--- config.mk ---
export PLATFORM = ihp-sg13g2
export DESIGN_NAME = step_counter
export DESIGN_NICKNAME = d
export VERILOG_FILES = /design/src/rtl/step_counter.sv
export SDC_FILE = /design/constraint.sdc
export NUM_CORES = 1
export LEC_CHECK = 0
export ABC_AREA = 1
export BUFFER_PORTS_ARGS = -buffer_cell sg13g2_buf_2
export CAP_MARGIN = 20
export CORE_AREA = 17 17 80 83
export CTS_CLUSTER_SIZE = 6
export DETAILED_ROUTE_END_ITERATION = 10
export DIE_AREA = 0 0 97 100
export PLACE_DENSITY = 0.51
export SLEW_MARGIN = 20
export SYNTH_ARGS = -nofsm -noshare
export SYNTH_HDL_FRONTEND = slang
export SYNTH_SLANG_ARGS = --single-unit
--- constraint.sdc ---
create_clock -name clk -period 1.15 [get_ports clk]
set_input_delay 0.1725 -clock clk [delete_from_list [all_inputs] [get_ports clk]]
set_output_delay 0.1725 -clock clk [all_outputs]
set_load 0.03 [all_outputs]
--- src/rtl/step_counter.sv ---
// Up/down counter with a programmable step, wrap or clamp at the bounds,
// a sticky overflow/underflow flag and a one-cycle terminal-crossing pulse.
module step_counter #(
  parameter int WIDTH    = 8,
  parameter int STEP     = 1,
  parameter int SATURATE = 0
) (
  input  logic             clk,
  input  logic             rst_n,
  input  logic             en,
  input  logic             up,
  input  logic             load,
  input  logic [WIDTH-1:0] load_val,
  input  logic             clr_ovf,
  output logic [WIDTH-1:0] sum,
  output logic             stat,
  output logic             tc
);

  localparam logic [WIDTH:0]   STEP_EXT = (WIDTH+1)'(STEP);
  localparam logic [WIDTH-1:0] MAX_VAL  = {WIDTH{1'b1}};
  localparam logic [WIDTH-1:0] MIN_VAL  = {WIDTH{1'b0}};

  logic [WIDTH-1:0] sum_r;
  logic             stat_r;
  logic             tc_r;

  logic [WIDTH:0]   add_s;
  logic [WIDTH:0]   sub_s;
  logic             cross_s;
  logic [WIDTH-1:0] next_sum_s;
  logic             next_stat_s;
  logic             next_tc_s;

  // Next-state: load beats a step; the extra top bit of the widened result
  // is the carry (up) or borrow (down) that marks a crossing.
  always_comb begin
    add_s       = {1'b0, sum_r} + STEP_EXT;
    sub_s       = {1'b0, sum_r} - STEP_EXT;
    cross_s     = 1'b0;
    next_sum_s  = sum_r;
    next_tc_s   = 1'b0;
    next_stat_s = stat_r;
    if (load) begin
      next_sum_s = load_val;
    end else if (en) begin
      if (up) begin
        cross_s    = add_s[WIDTH];
        next_sum_s = add_s[WIDTH-1:0];
      end else begin
        cross_s    = sub_s[WIDTH];
        next_sum_s = sub_s[WIDTH-1:0];
      end
      if ((SATURATE != 0) && cross_s) begin
        next_sum_s = up ? MAX_VAL : MIN_VAL;
      end else begin
        next_sum_s = next_sum_s;
      end
    end else begin
      next_sum_s = sum_r;
    end
    // A crossing in the same cycle as a clear keeps the flag set.
    if (cross_s) begin
      next_stat_s = 1'b1;
    end else if (clr_ovf) begin
      next_stat_s = 1'b0;
    end else begin
      next_stat_s = stat_r;
    end
    next_tc_s = cross_s;
  end

  // State registers with synchronous active-low reset.
  always_ff @(posedge clk) begin
    if (!rst_n) begin
      sum_r  <= {WIDTH{1'b0}};
      stat_r <= 1'b0;
      tc_r   <= 1'b0;
    end else begin
      sum_r  <= next_sum_s;
      stat_r <= next_stat_s;
      tc_r   <= next_tc_s;
    end
  end

  assign sum  = sum_r;
  assign stat = stat_r;
  assign tc   = tc_r;

endmodule

==> Yosys cells after proc, flatten, opt, wreduce, memory -nomap -nowiden <==
Index checks and enable logic that the tools add are counted.
{ "classes": {"add_sub_neg": 2, "mux": 8, "n_reduce_logical": 2} }
{ "ops": {"columns": ["cell", "count"], "rows": [
  ["8-bit 2-to-1 mux", 3],
  ["8-bit by 1-bit adder with 9-bit output, second input constant", 1],
  ["8-bit by 1-bit subtractor with 9-bit output, second input constant", 1],
  ["1-bit 2-to-1 mux", 5],
  ["2-bit nonzero test", 2]
]} }
{ "totals": {"regBits": 10, "input_bits": 14} }

==> Depth between registers and ports, before layout <==
Gate-level depths: netlist of run 1.
{ "depth": {"depth_word": 5, "ltp_mapped": 9, "ltp_nobuf": 9} }

==> Worst setup path before layout of run 1 <==
OpenSTA, ideal clock, no wires.
{ "synth_timing": {"path_kind": "register to register", "startpoint": "register sum_r[0] (netlist: sum[0])", "endpoint": "register sum_r[3] (netlist: sum[3])", "path_buffers": 0, "stages_incl_launch_ff": 8, "period_less_slack_ns": 0.978, "setup_time_ns": 0.125, "t_arrival_ns": 0.853, "required_ns": 1.025, "setup_slack_ns": 0.172, "path_cell_list": "dfrbpq_1 -> nand2_2 -> inv_2 -> nand2_2 -> o21ai_1 -> xor2_1 -> nand2_1 -> a21oi_1"} }
{ "synth_between": {"elab_chain_len": 4, "word_cells_on_any_way": 5, "cone_classes": "add/sub: 2; mux: 3"} }
{ "synth_lines": {"columns": ["element", "line", "text"], "rows": [
  ["from (decl)", "24", "logic [WIDTH-1:0] sum_r;"],
  ["from (signal assigned)", "76", "sum_r <= {WIDTH{1'b0}};"],
  ["from (signal assigned)", "80", "sum_r <= next_sum_s;"],
  ["8-bit by 1-bit subtractor with 9-bit output / 8-bit by 1-bit adder with 9-bit output (equally long branches)", "39, 38", null],
  ["8-bit 2-to-1 mux *", "47", "if (up) begin"],
  ["8-bit 2-to-1 mux *", "46", "end else if (en) begin"],
  ["8-bit 2-to-1 mux *", "44", "if (load) begin"]
]} }
Every way passes the cells marked *; elsewhere a longest branch is shown, timed or not. The select of a mux whose other input is x is not followed.
A chain may end at the register's enable or synchronous reset.

==> Worst setup path in the final report of run 1 <==
Ends and elaborated chain as after synthesis.

==> impl_metrics.toml, run 1 <==
[setup_path]
path_class = "register to register"
crit_required_ps = 1190
cp_slowest_cell = "dfrbpq_1"
max_stage_delay_ps = 250
arrival_ps = 1070
cp_cell_sequence = "nand2_2, inv_2, nand2_2, o21ai_1, buf_1, xor2_1, nand2_1, a21oi_1"
critPathTopFamily = "flip-flops"
crit_fanout = 5
path_buf_inv = 2
worstSetupEndpointType = "register"
start_kind = "register"
crit_top_cell = "nand2_2"

[die]
fp.dieH_um = 100
nWellTaps = 0
initial_core_util_pct = 33.08
io_pins = 24
num_rows = 16
core_area_mm2 = 0.003774
dieArea_mm2 = 0.009700
die_w_um = 97

[final_layout]
layout_commonest_cell = "buf_2"
finish.utilization_pct = 41.20
fin_nets = 149
fill_cells = 271
layout-drive-gt1-share_pct = 26.32
synthToLayoutAreaGrowth_pct = 24.56
mostFrequentLayoutCells = "26 x buf_2, 17 x nand2_1, 11 x inv_1, 11 x a21oi_1"
num_antenna_cells = 0

[sta]
hold_slack_ps = 182.3
finalSetupTns_ps = 0
final_max_slew_viol_count = 0
maxSlewHeadroom_pct = 85.49
setup_viol = 0
drv_fanout = 0
fin_worst_skew_ps = 5.271
rsz0062_at_grt = "false"
period_minus_slack_ps = 1032
max_freq_mhz = 969.2
worstMarginPinSlew_ps = 363.9
fin_crit_sh_pct = 89.72
finalHoldViolCount = 0

[logic_synthesis]
syn_avg_cell_area_um2 = 13.14
yosysUniqueCellTypes = 21
synth_cells = 95
yosysWarnings = 1
yosysSeqAreaShare_pct = 39.25
netlist_area_mm2 = 0.001248
ys_ff_latch = 10

[pwr]
power_frac_comb_pct = 18.1
p_clk_share_pct = 16.5
switching_share_pct = 22.54
power.leakage_nw = 139.2
p_seq_share_pct = 65.4
p_int_mw = 0.6000
power-per-cell-area_mw_per_mm2 = 498.3
peakVddDrop_uv = 2031
p_switching_mw = 0.1747

[cts]
cts-resized-gates = 0
clk_path_buf_depth = 2
cts_sinks = 10
cts_buffers = 3
ctsHtreeMaxLevel = 1
hold_buffers = 0
cts_tree = "done"
ctsRootBufferMaster = "buf_2"
worstSkewPairLatency_ps = 160
cts_setup_buffers = 0
clk_pin_slew_ps = 60

[status]
status = "finished clean"

[grt]
grt_max_degree = 9
grt_overflow_total = 0
grt_pass1_vias = 707
track_usage_pct = 4.301
grt_pass1_wl_mm = 4.399
antenna_found_initial = 0

[route]
wl_per_cell_um = 19.77
drt-pass1-iter-count = 4
drc = 0
ant_nets = 0
vias = 695
totalWireLength_mm = 2.630
via_per_inst = 5.226
drtIter0Drc = 62

[placement]
gp_congestion = 0.4828
hpwl_mm = 2.135
port_buffers = 23

[job]
drv_cap = 0

[worst_hold_path]
hp-class = "input pin to register"
==> power by group through the flow <==
| stage | clock network, mW | logic (mW) | registers [mW] |
|---|---|---|---|
| 2_1_floorplan | 0 | 0.0779 | 0.530 |
| 3_3_place_gp | 0 | 0.140 | 0.515 |
| 3_5_place_dp | 0 | 0.141 | 0.515 |
| 4_1_cts | 0.138 | 0.141 | 0.506 |
| 5_1_grt | 0.153 | 0.159 | 0.508 |
| 6_report | 0.128 | 0.141 | 0.507 |
==> worst paths after layout <==
| kind | start | end | slack, ps | depth (start not counted) |
|---|---|---|---|---|
| hold / removal | rst_n | tc$_SDFF_PN0_ | 180 | 3 |
| setup / recovery | sum[0]$_SDFFE_PN0P_ | sum[3]$_SDFFE_PN0P_ | 120 | 8 |
| hold reg to reg | stat$_SDFFE_PN0P_ | stat$_SDFFE_PN0P_ | 310 | 2 |
| setup reg to reg | sum[0]$_SDFFE_PN0P_ | sum[3]$_SDFFE_PN0P_ | 120 | 8 |
==> cell families (layout without fill, tap and decap cells) <==
logic type,Yosys count,after routing,synth area share [%]
buffers and inverters,14,43,7.851
other,1,10,0.5815
xor gates and xnor gates,3,3,3.489
DFF,10,10,39.25
AOI/OAI and AO/OA,23,23,18.15
and+or+nand+nor,44,44,30.68
==> registers in the layout, summed over array words and instances, names as in the netlist <==
signal,count
tc,1
sum,8
stat,1
==> worst register-to-register path, stage by stage, from the launching register on <==
cell,delay [ps]
dfrbpq_1,250
nand2_2,90
inv_2,50
nand2_2,60
o21ai_1,150
buf_1,110
xor2_1,100
nand2_1,60
a21oi_1,60
==> area by class of cell <==
cell class,count,area (um2),area share [%]
inverter,13,74.39,4.784
multi-input combinational,70,653.2,42.01
timing repair buffer,27,237.7,15.29
clock buffer,3,27.22,1.750
tie,10,72.58,4.667
sequential,10,489.9,31.51
==> cells in the mapped netlist <==
cell | instances | area share [%]
o21ai_1 | 3 | 2.2
nand3b_1 | 1 | 1.0
buf_8 | 1 | 1.9
nor3_1 | 1 | 0.73
nand2_1 | 17 | 9.9
a21oi_1 | 11 | 8.0
nand2_2 | 4 | 3.5
a22oi_1 | 8 | 7.0
xnor2_1 | 2 | 2.3
nor2_1 | 4 | 2.3
nor2b_2 | 1 | 1.0
nand4_1 | 2 | 1.7
inv_1 | 11 | 4.8
nand2b_1 | 3 | 2.2
xor2_1 | 1 | 1.2
nor2_2 | 2 | 1.7
a21o_1 | 1 | 1.0
nand3_1 | 9 | 6.5
dfrbpq_1 | 10 | 39
tiehi | 1 | 0.58
inv_2 | 2 | 1.2
==> stage by stage <==
step                power [mW]  instances  area (um2)  worst slack, ps
finish                  0.7748        133        1555            118.2
detailed placement      0.6561        129        1520            155.5
floorplan               0.6079        104        1314            171.8
global placement        0.6550        129        1520            175.8
CTS                     0.7854        132        1548            135.7
global route            0.8206        133        1555            8.735
==> layer usage <==
metal	global-route usage [%]	vias to the layer above	wire [um]
Metal3	6.798	10	1204
Metal5	0	-	12
Metal2	11.03	291	1374
Metal4	0	2	39
Metal1	-	392	-
Power figures use the tool's default switching activity.
==> run 2: changes to the inputs <==
Settings changed: PLACE_DENSITY 0.51 to 0.53.
Clock period 1.15 ns to 0.94 ns, I/O delays scaled along.
==> impl_metrics.toml, run 2 (synthesis gave the netlist of run 1 again) <==
[pwr]
power-per-cell-area_mw_per_mm2 = 580.2
p_seq_share_pct = 62.4
power_frac_comb_pct = 20.5
peakVddDrop_uv = 3885
p_switching_mw = 0.2316
power.leakage_nw = 132.0
switching_share_pct = 23.28
p_clk_share_pct = 17.1
p_int_mw = 0.7632

[sta]
fin_crit_sh_pct = 105.6
period_minus_slack_ps = 993.0
hold_slack_ps = 159.7
fin_worst_skew_ps = 2.959
maxSlewHeadroom_pct = 92.48
fin_ws_ps = -53.04
finalHoldViolCount = 0
rsz0062_at_grt = "true"
max_freq_mhz = 1007
drv_fanout = 0
final_max_slew_viol_count = 0
setup_viol = 4
worstMarginPinSlew_ps = 188.6

[route]
totalWireLength_mm = 2.918
wl_metal2_mm = 1.716
highest_layer = "Metal4"
via_per_inst = 5.027
ant_nets = 0
vias = 739
wl_per_cell_um = 19.85
wl_metal3_mm = 1.170
drt-pass1-iter-count = 4
drc = 0
dr_wl_metal4_um = 31
drtIter0Drc = 57

[grt]
grt_max_degree = 9
track_usage_pct = 4.312
grt_pass1_vias = 740
grt_overflow_total = 0
grt_pass1_wl_mm = 4.449
antenna_found_initial = 0

[final_layout]
synthToLayoutAreaGrowth_pct = 37.35
layout-drive-gt1-share_pct = 36.05
num_antenna_cells = 0
instances_no_fill = 147
finish.utilization_pct = 45.43
fin_nets = 162
fill_cells = 262
mostFrequentLayoutCells = "28 x buf_2, 16 x buf_1, 14 x nand2_1"
largest_reg_flops = 8
layout_commonest_cell = "buf_2"

[die]
num_rows = 16
io_pins = 24
core_area_mm2 = 0.003774
initial_core_util_pct = 33.08
nWellTaps = 0
dieArea_mm2 = 0.009700
die_w_um = 97
fp.dieH_um = 100

[setup_path]
crit_required_ps = 980
path_class = "register to register"
max_stage_delay_ps = 210
arrival_ps = 1030
worstSetupEndpointType = "register"
crit_fanout = 3
cp_slowest_cell = "dfrbpq_2"
crit_top_cell = "nand2_2"
cp_cell_sequence = "nor2_2, nand2_2, nor2_2, buf_2, nand2_2, nand2_2, xnor2_1, nand2_1, a21oi_2"
start_kind = "register"

[cts]
clk_pin_slew_ps = 60
worstSkewPairLatency_ps = 160
clk_path_buf_depth = 2
ctsHtreeMaxLevel = 1
cts_buffers = 3
cts_tree = "done"
ctsRootBufferMaster = "buf_2"
cts_sinks = 10

[worst_hold_path]
hp-class = "input pin to register"

[placement]
placed_cells = 138
gp_congestion = 0.4700
port_buffers = 23
pre_cts_slack_ps = 7.773
hpwl_mm = 2.312

[status]
status = "complete, but fails checks"
violations = "negative setup slack"

[job]
drv_cap = 0
## run 2: cell types whose count changed in the layout (fill, tap and decap cells not counted), moves of 3 or more
cell,previous run,this run
dfrbpq_2,0,5
nand2_1,17,14
nand2_2,4,7
a21oi_1,11,8
buf_1,4,16
a21oi_2,0,3
dfrbpq_1,10,5
## run 2: power groups by stage
stage	clock [mW]	combinational [mW]	sequential [mW]
CTS	0.184	0.191	0.620
global route	0.206	0.226	0.621
global placement	0	0.183	0.630
floorplan	0	0.0953	0.653
detailed placement	0	0.185	0.630
finish	0.170	0.203	0.621
## run 2: final timing paths
| kind | cells after the start | from | endpoint | slack, ps |
|---|---|---|---|---|
| min reg2reg | 2 | stat$_SDFFE_PN0P_ | stat$_SDFFE_PN0P_ | 310 |
| min | 3 | rst_n | tc$_SDFF_PN0_ | 160 |
| max reg2reg | 9 | sum[0]$_SDFFE_PN0P_ | sum[6]$_SDFFE_PN0P_ | -50 |
| max | 9 | sum[0]$_SDFFE_PN0P_ | sum[6]$_SDFFE_PN0P_ | -50 |
## run 2: metrics by stage
stage | instance area, um2 | power, mW | TNS [ps]
final | 1715 | 0.9949 | -82.32
after global routing | 1715 | 1.052 | -627.4
after CTS | 1655 | 0.9954 | -0.8981
after detailed placement | 1593 | 0.8156 | 0
after global placement | 1593 | 0.8128 | 0
after floorplan | 1321 | 0.7478 | 0
## run 2: routing by layer
layer	up-vias	track usage, %
Metal1	422	-
Metal2	312	11.72
Metal3	5	6.343
Metal4	0	0
Metal5	-	0
## run 2: critical path, delay by kind of cell (launching register included)
family | cells | cell delay, ps
flip-flops | 1 | 210
buffers and inverters | 1 | 90
AND/OR/NAND/NOR | 6 | 400
AO/OA/AOI/OAI | 1 | 60
XOR/XNOR | 1 | 100
## run 2: layout make-up
class	instances	area [um2]	area share, %
Sequential cell	10	499.0	29.10
Timing Repair Buffer	40	335.7	19.58
Tie cell	10	72.58	4.233
Clock buffer	4	34.47	2.011
Inverter	13	78.02	4.550
Multi-Input combinational cell	70	694.9	40.53
## run 2: what timing repair did
action | 4_1_cts | 5_1_grt
pin swaps | 2 | 13
setup endpoints to repair | 3 | 7
hold buffers | 0 | 0
resized for setup | 2 | 12
setup buffers | 3 | 2
